<file path="config.mk">
export PLATFORM = ihp-sg13g2
export DESIGN_NAME = mem_bus_arbiter
export DESIGN_NICKNAME = d
export VERILOG_FILES = /design/src/rtl/mem_bus_arbiter.sv
export SDC_FILE = /design/constraint.sdc
export NUM_CORES = 1
export LEC_CHECK = 0
export BUFFER_PORTS_ARGS = -buffer_cell sg13g2_buf_2
export CAP_MARGIN = 20
export CORE_UTILIZATION = 43
export DETAILED_ROUTE_END_ITERATION = 16
export GPL_TIMING_DRIVEN = 0
export PLACE_DENSITY_LB_ADDON = 0.12
export RECOVER_POWER = 25
export SYNTH_ARGS = -nofsm -noshare
export SYNTH_HDL_FRONTEND = slang
export SYNTH_SLANG_ARGS = --single-unit
</file>
<file path="constraint.sdc">
create_clock -name clk -period 1.37 [get_ports clk]
set_clock_uncertainty 0.2 [all_clocks]
set_input_delay 0.274 -clock clk [delete_from_list [all_inputs] [get_ports clk]]
set_output_delay 0.274 -clock clk [all_outputs]
set_load 0.01 [all_outputs]
</file>
<file path="src/rtl/mem_bus_arbiter.sv">
// Arbitrates the single-port memory between the CPU and the debug/loader port.
// Every access holds mem_en for WAIT_CYC+1 cycles, then pulses done/ack once.
module mem_bus_arbiter #(
    parameter int unsigned AW       = 8,
    parameter int unsigned DW       = 8,
    parameter int unsigned WAIT_CYC = 1   // 0..3; must be >=1 for synchronous-read RAM
) (
    input  logic          clk,
    input  logic          rst_n,

    input  logic          cpu_req,
    input  logic          cpu_we,
    input  logic [AW-1:0] cpu_addr,
    input  logic [DW-1:0] cpu_wdata,
    output logic [DW-1:0] cpu_rdata,
    output logic          cpu_done,

    input  logic          dbg_req,
    input  logic          dbg_we,
    input  logic [AW-1:0] dbg_addr,
    input  logic [DW-1:0] dbg_wdata,
    output logic [DW-1:0] dbg_rdata,
    output logic          dbg_ack,
    input  logic          dbg_lock,

    output logic          mem_en,
    output logic          mem_we,
    output logic [AW-1:0] mem_addr,
    output logic [DW-1:0] mem_wdata,
    input  logic [DW-1:0] mem_rdata,

    output logic          gnt_dbg,
    output logic          busy
);
    localparam int unsigned CW = 2;

    typedef enum logic [1:0] {
        ST_IDLE   = 2'd0,
        ST_ACCESS = 2'd1,
        ST_RESP   = 2'd2
    } state_e;

    state_e        state_q, state_d;
    logic          owner_dbg_q, owner_dbg_d;
    logic          last_dbg_q, last_dbg_d;
    logic          we_q, we_d;
    logic [AW-1:0] addr_q, addr_d;
    logic [DW-1:0] wdata_q, wdata_d;
    logic [CW-1:0] cnt_q, cnt_d;
    logic [DW-1:0] cpu_rdata_q, cpu_rdata_d;
    logic [DW-1:0] dbg_rdata_q, dbg_rdata_d;
    logic          cpu_elig, dbg_elig, pick_dbg;

    always_comb begin
        state_d     = state_q;
        owner_dbg_d = owner_dbg_q;
        last_dbg_d  = last_dbg_q;
        we_d        = we_q;
        addr_d      = addr_q;
        wdata_d     = wdata_q;
        cnt_d       = cnt_q;
        cpu_rdata_d = cpu_rdata_q;
        dbg_rdata_d = dbg_rdata_q;

        cpu_elig = cpu_req & ~dbg_lock;
        dbg_elig = dbg_req;
        // On a tie the port served last loses.
        pick_dbg = dbg_elig & (~cpu_elig | ~last_dbg_q);

        case (state_q)
            ST_IDLE: begin
                if (cpu_elig | dbg_elig) begin
                    state_d     = ST_ACCESS;
                    owner_dbg_d = pick_dbg;
                    we_d        = pick_dbg ? dbg_we    : cpu_we;
                    addr_d      = pick_dbg ? dbg_addr  : cpu_addr;
                    wdata_d     = pick_dbg ? dbg_wdata : cpu_wdata;
                    cnt_d       = CW'(WAIT_CYC);
                end
            end
            ST_ACCESS: begin
                if (cnt_q == '0) begin
                    state_d = ST_RESP;
                    if (!we_q) begin
                        if (owner_dbg_q) dbg_rdata_d = mem_rdata;
                        else             cpu_rdata_d = mem_rdata;
                    end
                end else begin
                    cnt_d = cnt_q - CW'(1);
                end
            end
            ST_RESP: begin
                last_dbg_d = owner_dbg_q;
                state_d    = ST_IDLE;
            end
            default: state_d = ST_IDLE;
        endcase
    end

    always_ff @(posedge clk or negedge rst_n) begin
        if (!rst_n) begin
            state_q     <= ST_IDLE;
            owner_dbg_q <= 1'b0;
            last_dbg_q  <= 1'b1;
            we_q        <= 1'b0;
            addr_q      <= '0;
            wdata_q     <= '0;
            cnt_q       <= '0;
            cpu_rdata_q <= '0;
            dbg_rdata_q <= '0;
        end else begin
            state_q     <= state_d;
            owner_dbg_q <= owner_dbg_d;
            last_dbg_q  <= last_dbg_d;
            we_q        <= we_d;
            addr_q      <= addr_d;
            wdata_q     <= wdata_d;
            cnt_q       <= cnt_d;
            cpu_rdata_q <= cpu_rdata_d;
            dbg_rdata_q <= dbg_rdata_d;
        end
    end

    // Strobes decode from state only, so no request input reaches an output.
    assign mem_en    = (state_q == ST_ACCESS);
    assign mem_we    = mem_en & we_q;
    assign mem_addr  = addr_q;
    assign mem_wdata = wdata_q;
    assign cpu_done  = (state_q == ST_RESP) & ~owner_dbg_q;
    assign dbg_ack   = (state_q == ST_RESP) &  owner_dbg_q;
    assign gnt_dbg   = (state_q != ST_IDLE) &  owner_dbg_q;
    assign busy      = (state_q != ST_IDLE);
    assign cpu_rdata = cpu_rdata_q;
    assign dbg_rdata = dbg_rdata_q;

endmodule
</file>
Word-level counts from Yosys, hierarchy flattened
Cells that the tools add are included.
{"block": "op_classes", "add_sub_neg": 1, "n_eq_ne": 5, "n_mux": 8, "n_bitwise": 13, "n_reduce_logical": 9}
{"cell": "$mux 8", "count": 2}
{"cell": "$pmux 2 s2", "count": 2}
{"cell": "$reduce_and 4->1", "count": 2}
{"cell": "$and 1x1->1", "count": 6}
{"cell": "$mux 2", "count": 3}
{"cell": "$not 1->1", "count": 5}
{"cell": "$logic_not 2->1", "count": 2}
{"cell": "$ne 2x2->1 const B", "count": 2}
{"cell": "$reduce_and 2->1", "count": 2}
{"cell": "$reduce_bool 2->1", "count": 2}
{"cell": "$reduce_and 3->1", "count": 1}
{"cell": "$eq 2x1->1 const B", "count": 1}
{"cell": "$eq 2x2->1 const B", "count": 1}
{"cell": "$ne 2x1->1 const B", "count": 1}
{"cell": "$or 1x1->1", "count": 2}
{"cell": "$sub 2x1->2 const B", "count": 1}
{"cell": "$mux 1", "count": 1}
{"block": "word_totals", "reg_bits": 39, "inputBits": 47, "out_inout_bits": 38, "elab_cells": 45}

Depth between registers and ports, before layout
Gate-level depths: netlist (run 1).
{"block": "depth", "depth_word": 6, "ltp_mapped": 7, "ltp_nobuf": 6}

Worst setup path after synthesis (run 1)
OpenSTA, ideal clock, no wires.
{"block": "synth_path", "path_type": "input -> register", "startpoint": "input port dbg_lock", "endpoint": "register we_q", "setup_time_ns": 0.122, "arrival_ns": 0.961, "required_ns": 1.048, "slack_ns": 0.087, "path_stages": 6, "n_path_buf": 2, "cell_sequence": "nand2b_1 o21ai_1 buf_2 buf_8 mux2_1 mux2_1"}
{"block": "synth_via", "elab_chain_len": 6, "word_cells_on_any_way": 8, "cone_classes": "1 x mux; 6 x bitwise; 1 x reduce/logical"}
{"element": "start: declaration", "line": "24", "rtl": "input logic dbg_lock,"}
{"element": "$not 1->1 *", "line": "65", "rtl": "cpu_elig = cpu_req & ~dbg_lock;"}
{"element": "$and 1x1->1 *", "line": "65"}
{"element": "$not 1->1", "line": "68", "rtl": "pick_dbg = dbg_elig & (~cpu_elig | ~last_dbg_q);"}
{"element": "$or 1x1->1", "line": "68"}
{"element": "$and 1x1->1", "line": "68"}
{"element": "$mux 1", "line": "75", "rtl": "we_d = pick_dbg ? dbg_we : cpu_we;"}
{"element": "end signal: assignment", "line": "115", "rtl": "we_q <= we_d;"}
{"element": "end: declaration", "line": "46", "rtl": "logic we_q, we_d;"}
Mark *: on every way between the ends. The rest lies on a longest branch, timed or not.
A chain may end at the register's enable or synchronous reset.

Worst setup path in the final report (run 1)
{"block": "layout_path", "startpoint": "input port dbg_lock", "endpoint": "register addr_q[4], in the netlist mem_addr[4]"}
{"block": "layout_via", "elab_chain_len": 6, "word_cells_on_any_way": 8, "cone_classes": "1 x mux; 6 x bitwise; 1 x reduce/logical"}
{"element": "$not 1->1 *", "line": "65"}
{"element": "$and 1x1->1 *", "line": "65"}
{"element": "$not 1->1", "line": "68"}
{"element": "$or 1x1->1", "line": "68"}
{"element": "$and 1x1->1", "line": "68"}
{"element": "$mux 8", "line": "76", "rtl": "addr_d = pick_dbg ? dbg_addr : cpu_addr;"}
{"element": "end signal: assignment", "line": "116", "rtl": "addr_q <= addr_d;"}
{"element": "end: declaration", "line": "47", "rtl": "logic [AW-1:0] addr_q, addr_d;"}
Marked as above.

==> results of run 1 <==
per-layer routing:
metal,global-route usage (%),share of wire (%)
Metal5,0,0
Metal4,0,0.70
Metal3,10.75,45
Metal2,15.63,54
power groups by stage:
stage          sequential (W)  clock [W]  combinational, W
2_1_floorplan         0.00258          0          0.000739
3_3_place_gp          0.00251          0           0.00141
3_5_place_dp          0.00253          0           0.00146
4_1_cts               0.00252   0.000504           0.00147
5_1_grt               0.00256   0.000554           0.00159
6_report              0.00251   0.000484           0.00146
cells by family after synthesis:
family / synth area share, %
muxes: 29.83
and+or+nand+nor: 4.943
DFF: 60.52
AOI/OAI and AO/OA: 1.839
buffers and inverters: 2.874
registers in the layout (all words and copies together), names as in the netlist:
signal and cells:
cnt_q 2, mem_wdata 8, cpu_rdata 8, mem_addr 8, state_q 2, last_dbg_q 1, dbg_rdata 8, we_q 1
owner_dbg_q 1
synth_stat cells (all sizes together):
cell type,instances
or2,1
dfrbpq,39
inv,4
a21o,1
nand2b,2
o21ai,5
mux2,51
nand3b,1
nor2,4
nor2b,2
nand2,2
buf,5
nor3,1
and2,3
layout make-up:
| cell class | count | area, µm² |
|---|---|---|
| fill | 367 | 2870 |
| clock buffer | 9 | 130.6 |
| timing repair buffer | 96 | 901.8 |
| clock inverter | 1 | 5.443 |
| sequential | 39 | 1911 |
| inverter | 4 | 27.22 |
| multi-input combinational | 73 | 1156 |
| buffer | 5 | 63.50 |
timing repair:
item | 4_1_cts | 5_1_grt
gates resized for setup | 5 | 3
pin swaps | 0 | 1
setup buffers | 0 | 1
endpoints found under the setup margin | 8 | 22
gates cloned | 0 | 0
path summary, 6_finish.rpt:
check / slack, ns / endpoint / startpoint
hold / removal: 0.05 / dbg_rdata[7] / mem_rdata[7]
hold reg to reg: 0.11 / cnt_q[1] / cnt_q[1]
setup / recovery: 0.09 / mem_addr[4] / dbg_lock
max in group asynchronous: 0.35 / mem_wdata[3] / rst_n
setup reg to reg: 0.12 / mem_addr[4] / last_dbg_q
min in group asynchronous: 0.32 / dbg_rdata[7] / rst_n
worst max-delay path, delay by kind of cell:
| family | cells | cell delay (ns) |
|---|---|---|
| buf+inv | 5 | 0.43 |
| mux | 2 | 0.28 |
| simple gates | 1 | 0.10 |
| compound gates | 1 | 0.10 |
metrics by stage:
step	instance area, µm²	utilization, %
after floorplan	3157	-
after global placement	3919	55.47
after detailed placement	3999	56.60
after CTS	4159	58.86
after global routing	4195	59.37
final	4195	59.37
==> flow_summary_export.csv, run 1 <==
group,metric,value,unit
status,outcome,"finished, final reports clean",
clock_tree,insertion_delay,0.22,ns
setup_path,arrival,1.18,ns
setup_path,worst-setup-path-type,"primary input to flip-flop",
timing,setup_ws,0.09272,ns
floorplanning,die_height,120.7,µm
clock_tree,cts_tree,"built",
setup_path,crit_top_cell,"buf_8",
yosys,synth_seq_cells,39,
floorplanning,taps,0,
timing,min_period,1.277,ns
yosys,syn_area_per_cell,26.09,µm²
global_routing,grt_pass1_wl,9856,µm
floorplanning,die_area,14560,µm²
route,drtIter0Drc,28,
cells_and_area,final_common_cell,"buf_2",
placed_design,dpl.hpwl,5439,µm
floorplanning,core_area,7065,µm²
setup_path,crit_path_max_fanout,8,
route,vias,1238,
run,drv_cap,0,
cells_and_area,finalNonFillerCells,227,
setup_path,required,1.27,ns
route,routedLengthmetal2,3571,µm
cells_and_area,n_antenna_cell,0,
timing,hold_ws,0.05238,ns
clock_tree,clock-sinks,39,
pwr,intPower,0.003431,W
floorplanning,io_pins,85,
timing,setup_viol,0,
pwr,p_leak,210.2,nW
placed_design,place_ws,-0.5201,ns
yosys,synthesis.instances,121,
route,first_pass_iters,4,
pwr,seq_power_share,56.3,%
yosys,synth_top_area_share,60.52,%
placed_design,dp.cells,216,
yosys,ys_seq_area_share,60.52,%
clock_tree,cts_buffer_depth,2,
yosys,synth_area,3157,µm²
clock_tree,cts-buffers-inserted,9,
cells_and_area,area_growth,32.87,%
route,route.detailed.drc,0,
setup_path,worstPathCellList,"buf_2 -> nand2b_1 -> o21ai_1 -> buf_2 -> buf_8 -> buf_8 -> buf_8 -> mux2_1 -> mux2_1",
timing,final.setup.tns,0,ns
min_path,hold-path-cell-count,2,
pwr,power,0.004457,W
floorplanning,num_rows,22,
clock_tree,path_clk_slew,0.04,ns
timing,timing.final.crit_share,93.23,%
timing,drv_slew,0,
timing,rsz0062_at_grt,"false",
pwr,peakVddDrop,4472,µV
setup_path,cp-start-kind,"primary input",
route,metal3_length,2959,µm
setup_path,r2r_cells,7,
yosys,synth_cell_type_count,21,
min_path,hold_path_class,"primary input to flip-flop",
timing,worst_pin_slew,0.2394,ns
global_routing,gr-total-overflow,0,
clock_tree,hold_buffers,0,
clock_tree,htreeDepth,3,
global_routing,antenna_found_initial,0,
setup_path,cp_slowest_cell,"mux2_1",
global_routing,first_global_vias,1427,
cells_and_area,drive_gt1_share,51.10,%
placed_design,port_buffers,84,
yosys,yosys-top-cells-area,"dfrbpq_1 (61%), mux2_1 (24%), mux2_2 (5.7%), o21ai_1 (1.4%), nor2_1 (0.92%)",
floorplanning,start_util,44.68,%
timing,drv_fanout,0,
setup_path,critPathCaptureType,"flip-flop",
yosys,syn_nets,168,
global_routing,grtUsageTotal,6.457,%
pwr,p_clk_share,10.9,%
pwr,p_per_area,1062,nW/µm²
pwr,p_switching,0.001026,W
pwr,comb_power_share,32.9,%
yosys,ys_warn_count,1,
pwr,p_sw_share,23.01,%
yosys,yosysTopAreaCell,"dfrbpq_1",
floorplanning,die_x,120.7,µm
timing,finalHoldViolations,0,
cells_and_area,nets,275,
clock_tree,clockRootBuffer,"buf_4",
setup_path,critPathMaxStageDelay,0.16,ns
timing,slew_headroom,90.45,%
route,wl_per_cell,28.97,µm
global_routing,grt_max_degree,9,
timing,max_freq,782.9,MHz
placed_design,gp_congestion,0.5438,
cells_and_area,layout_common_cells,"buf_2 (88), mux2_1 (42), dfrbpq_1 (39)",
route,ant_nets,0,
route,viasPerCell,5.454,
route,wl,6577,µm
route,wl_metal4,46,µm
Note: power is estimated with default switching activity, not from simulation.
==> inputs of run 2 (changes only) <==
- BUFFER_PORTS_ARGS: -buffer_cell sg13g2_buf_2 -> not set
- DONT_BUFFER_PORTS: not set -> 1
==> flow_summary_export.csv, run 2 (synthesis results as in run 1) <==
group,metric,value,unit
pwr,p_per_area,1161,nW/µm²
route,route.detailed.drc,0,
global_routing,antenna_found_initial,0,
setup_path,crit_path_max_fanout,8,
timing,slew_headroom,78.98,%
clock_tree,path_clk_slew,0.04,ns
setup_path,cp-start-kind,"flip-flop",
global_routing,grtUsageTotal,5.844,%
floorplanning,die_height,120.7,µm
setup_path,cp_slowest_cell,"dfrbpq_1",
global_routing,grt_pass1_wl,8647,µm
global_routing,gr-usage-metal2,14.84,%
global_routing,grt_max_degree,40,
setup_path,required,1.28,ns
floorplanning,num_rows,22,
placed_design,dpl.hpwl,4650,µm
route,viasPerCell,6.600,
cells_and_area,layout_common_cells,"mux2_1 (42), dfrbpq_1 (39), buf_4 (11)",
placed_design,dp.cells,125,
min_path,hold_path_class,"primary input to flip-flop",
clock_tree,clockRootBuffer,"buf_4",
cells_and_area,n_antenna_cell,0,
global_routing,grt.metal4_usage,0,%
floorplanning,io_pins,85,
route,drtIter0Drc,42,
timing,rsz0062_at_grt,"false",
pwr,peakVddDrop,6432,µV
floorplanning,core_area,7065,µm²
cells_and_area,nets,193,
global_routing,gr-total-overflow,0,
timing,hold_ws,0.06136,ns
timing,setup_viol,0,
timing,min_period,1.271,ns
pwr,power,0.004078,W
run,drv_cap,0,
route,first_pass_iters,4,
placed_design,place_area,3186,µm²
setup_path,worst-setup-path-type,"flip-flop to flip-flop",
placed_design,port_buffers,0,
route,vias,957,
pwr,p_leak,249.0,nW
cells_and_area,fillers,376,
timing,finalHoldViolations,0,
clock_tree,insertion_delay,0.23,ns
global_routing,first_global_vias,1077,
timing,timing.final.crit_share,92.80,%
cells_and_area,area_growth,11.26,%
route,wl,5984,µm
setup_path,critPathCaptureType,"flip-flop",
setup_path,critPathMaxStageDelay,0.20,ns
global_routing,grt-busiest-layer,"Metal2",
route,ant_nets,0,
clock_tree,cts_tree,"built",
setup_path,critical_path.top_delay_family,"buffers and inverters",
setup_path,arrival,1.18,ns
floorplanning,start_util,44.68,%
timing,final.setup.tns,0,ns
floorplanning,die_x,120.7,µm
setup_path,worstPathCellList,"or2_2 -> a21o_1 -> buf_1 -> buf_2 -> mux2_1",
clock_tree,cts-buffers-inserted,9,
cells_and_area,final_cell_area,3513,µm²
placed_design,gp_congestion,0.5566,
timing,drv_slew,0,
floorplanning,die_area,14560,µm²
cells_and_area,final_common_cell,"mux2_1",
cells_and_area,finalNonFillerCells,145,
global_routing,grt_util_metal3,9.193,%
clock_tree,cts_buffer_depth,2,
clock_tree,clock-sinks,39,
setup_path,path_buf_inv,2,
timing,worst_pin_slew,0.5270,ns
status,outcome,"finished, violations left",
route,wl_per_cell,41.27,µm
timing,max_freq,786.6,MHz
cells_and_area,drive_gt1_share,22.76,%
clock_tree,htreeDepth,3,
floorplanning,taps,0,
timing,drv_fanout,1,
status,violations,"fanout limit",
-- run 2: cell type report --
class	instances	area, µm²	share of cell area, %
sequential	39	1911	54.39
multi-input combinational	73	1156	32.90
timing repair buffer	14	219.5	6.250
clock buffer	9	130.6	3.719
buffer	5	63.50	1.808
inverter	4	27.22	0.7748
clock inverter	1	5.443	0.1550
-- run 2: what timing repair did --
action                                  4_1_cts  5_1_grt
endpoints found under the setup margin       14       13
resized for setup                             5        2
setup buffers                                 1        0
pin swaps                                     1        0
hold buffers                                  8        1
hold endpoints to repair                     55       39
-- run 2: worst reg2reg max path: stages, from the launching register on --
cell,delay (ns)
dfrbpq_1,0.20
or2_2,0.19
a21o_1,0.15
buf_1,0.12
buf_2,0.15
mux2_1,0.15
-- run 2: final timing paths --
kind | startpoint | to | slack, ns | cells past startpoint
min | cpu_addr[6] | mem_addr[6] | 0.06 | 2
max reg2reg | state_q[0] | mem_wdata[7] | 0.1 | 5
min reg2reg | cnt_q[1] | cnt_q[1] | 0.09 | 2
min in group asynchronous | rst_n | mem_addr[7] | 0.50 | 1
max in group asynchronous | rst_n | cpu_rdata[3] | 0.43 | 1
max | state_q[0] | mem_wdata[7] | 0.1 | 5
-- run 2: power breakdown --
group	total, W	internal, W	switching, W
Combinational	0.000912	0.000587	0.000325
Sequential	0.00268	0.00231	0.000366
Clock	0.000487	0.000242	0.000245
-- run 2: through the flow --
step | util (%) | worst slack, ns
floorplan | - | 0.08666
global placement | 44.68 | 0.009101
detailed placement | 45.10 | -0.4487
CTS | 49.44 | 0.03192
global route | 49.72 | 0.01695
finish | 49.72 | 0.09866
-- run 2: routing by layer --
metal | vias up | share of wire (%) | routed length [µm]
Metal5 | - | 0 | 0
Metal4 | 0 | 0.12 | 7
Metal3 | 2 | 45 | 2691
Metal2 | 448 | 55 | 3284
Metal1 | 507 | - | -
==> inputs of run 3 (changes only) <==
--- a/config.mk
+++ b/config.mk
@@ -12,2 +12,3 @@
 export GPL_TIMING_DRIVEN = 0
+export HOLD_SLACK_MARGIN = 0.08
 export PLACE_DENSITY_LB_ADDON = 0.12
==> constraint.sdc (replaced) <==
create_clock -name clk -period 1.37 [get_ports clk]
set_clock_uncertainty 0.2 [all_clocks]
set_input_delay 0.137 -clock clk [delete_from_list [all_inputs] [get_ports clk]]
set_output_delay 0.137 -clock clk [all_outputs]
set_load 0.01 [all_outputs]
==> flow_summary_export.csv, run 3 (synthesis results as in run 1) <==
group,metric,value,unit
placed_design,port_buffers,0,
floorplanning,die_x,120.7,µm
setup_path,required,1.28,ns
cells_and_area,area_growth,30.17,%
clock_tree,clock-sinks,39,
setup_path,crit_path_max_fanout,8,
route,route.detailed.drc,0,
status,outcome,"finished, violations left",
route,first_pass_iters,4,
placed_design,place_area,3186,µm²
route,wl,6564,µm
pwr,p_leak,225.1,nW
placed_design,dp.cells,125,
setup_path,r2r_slack,0.1,ns
timing,finalHoldViolations,0,
clock_tree,clockRootBuffer,"buf_4",
global_routing,grt_max_degree,40,
setup_path,arrival,1.19,ns
global_routing,antenna_found_initial,0,
pwr,peakVddDrop,4504,µV
global_routing,grtUsageTotal,6.379,%
clock_tree,cts_buffer_depth,2,
placed_design,gp_congestion,0.5566,
clock_tree,path_clk_slew,0.04,ns
min_path,min_from,"dbg_req",
clock_tree,insertion_delay,0.23,ns
cells_and_area,nets,230,
floorplanning,die_height,120.7,µm
placed_design,place_ws,-0.3117,ns
timing,hold_ws,0.07053,ns
route,wl_per_cell,36.07,µm
cells_and_area,n_antenna_cell,0,
setup_path,cp-start-kind,"flip-flop",
floorplanning,io_pins,85,
cells_and_area,layout_common_cells,"dlygate4sd3_1 (44), mux2_1 (42), dfrbpq_1 (38)",
timing,setup_viol,0,
floorplanning,start_util,44.68,%
route,vias,1094,
run,drv_cap,0,
min_path,hold_path_class,"primary input to flip-flop",
route,viasPerCell,6.011,
status,violations,"fanout limit",
floorplanning,num_rows,22,
timing,drv_fanout,1,
floorplanning,die_area,14560,µm²
route,drtIter0Drc,43,
setup_path,r2r_cells,5,
clock_tree,cts_tree,"built",
global_routing,gr-total-overflow,0,
clock_tree,htreeDepth,3,
setup_path,r2r_end,"mem_addr[5]",
timing,rsz0062_at_grt,"false",
timing,worst_pin_slew,0.5315,ns
cells_and_area,finalNonFillerCells,182,
pwr,p_per_area,1012,nW/µm²
min_path,hold_path_end,"mem_wdata[0]",
global_routing,first_global_vias,1197,
setup_path,worst-setup-path-type,"flip-flop to flip-flop",
floorplanning,core_area,7065,µm²
timing,setup_ws,0.09612,ns
setup_path,r2r-start,"state_q[0]",
clock_tree,cts-buffers-inserted,9,
timing,drv_slew,0,
cells_and_area,final_cell_area,4110,µm²
floorplanning,taps,0,
timing,min_period,1.274,ns
cells_and_area,final_common_cell,"dlygate4sd3_1",
global_routing,grt_pass1_wl,9460,µm
setup_path,critPathCaptureType,"flip-flop",
timing,slew_headroom,78.80,%
placed_design,dpl.hpwl,4650,µm
pwr,power,0.004159,W
route,ant_nets,0,
timing,timing.final.crit_share,92.98,%
timing,max_freq,785.0,MHz
cells_and_area,drive_gt1_share,18.68,%
min_path,hold-path-cell-count,4,
## run 3: changes by cell type in the layout (fill, tap and decap cells not counted)
cell,change
dfrbpq_2,+1
dfrbpq_1,-1
buf_1,+1
dlygate4sd3_1,+36
## run 3: critical path, cell delays in order (launching register included)
cell      delay [ns]
dfrbpq_1        0.20
or2_2           0.19
a21o_1          0.15
buf_1           0.12
buf_2           0.15
mux2_1          0.15
## run 3: power by group
group | switching (W) | internal (W)
logic | 0.000342 | 0.000646
registers | 0.000367 | 0.00232
clock network | 0.000246 | 0.000242
total | 0.000955 | 0.00320
## run 3: how the worst max path moves through the flow
stage | start | endpoint | slack (ns) | cells past startpoint
floorplan | state_q[1] | cpu_rdata[0] | 0.18 | 5
global placement | state_q[1] | cpu_rdata[2] | 0.03 | 5
detailed placement | dbg_lock | we_q | -0.31 | 8
CTS | state_q[0] | mem_wdata[4] | 0.03 | 5
global route | state_q[0] | mem_addr[6] | 0.02 | 5
finish | state_q[0] | mem_addr[5] | 0.1 | 5
## run 3: repair_timing
action | in CTS | in global routing
setup endpoints to repair | 14 | 14
setup buffers | 1 | 1
pin swaps | 1 | 1
hold endpoints to repair | 73 | 40
gates resized for setup | 5 | 3
hold buffers | 43 | 3
## run 3: layer usage
layer | wire (µm) | up-vias | global-route usage [%] | share of wire, %
Metal5 | 0 | - | 0 | 0
Metal4 | 137 | 0 | 0.4268 | 2.1
Metal3 | 2711 | 12 | 9.193 | 41
Metal2 | 3714 | 502 | 16.87 | 57
Metal1 | - | 580 | - | -
## run 3: final cells by class
type	instances	area [µm²]
sequential	39	1912
fill	332	2956
multi-input combinational	73	1156
timing repair buffer	51	814.7
clock inverter	1	5.443
inverter	4	27.22
clock buffer	9	130.6
buffer	5	63.50
## run 3: through the flow
stage	utilization, %	TNS (ns)
final	58.17	0
after global routing	58.17	0
after CTS	57.52	0
after detailed placement	45.10	-2.257
after global placement	44.68	0
after floorplan	-	0
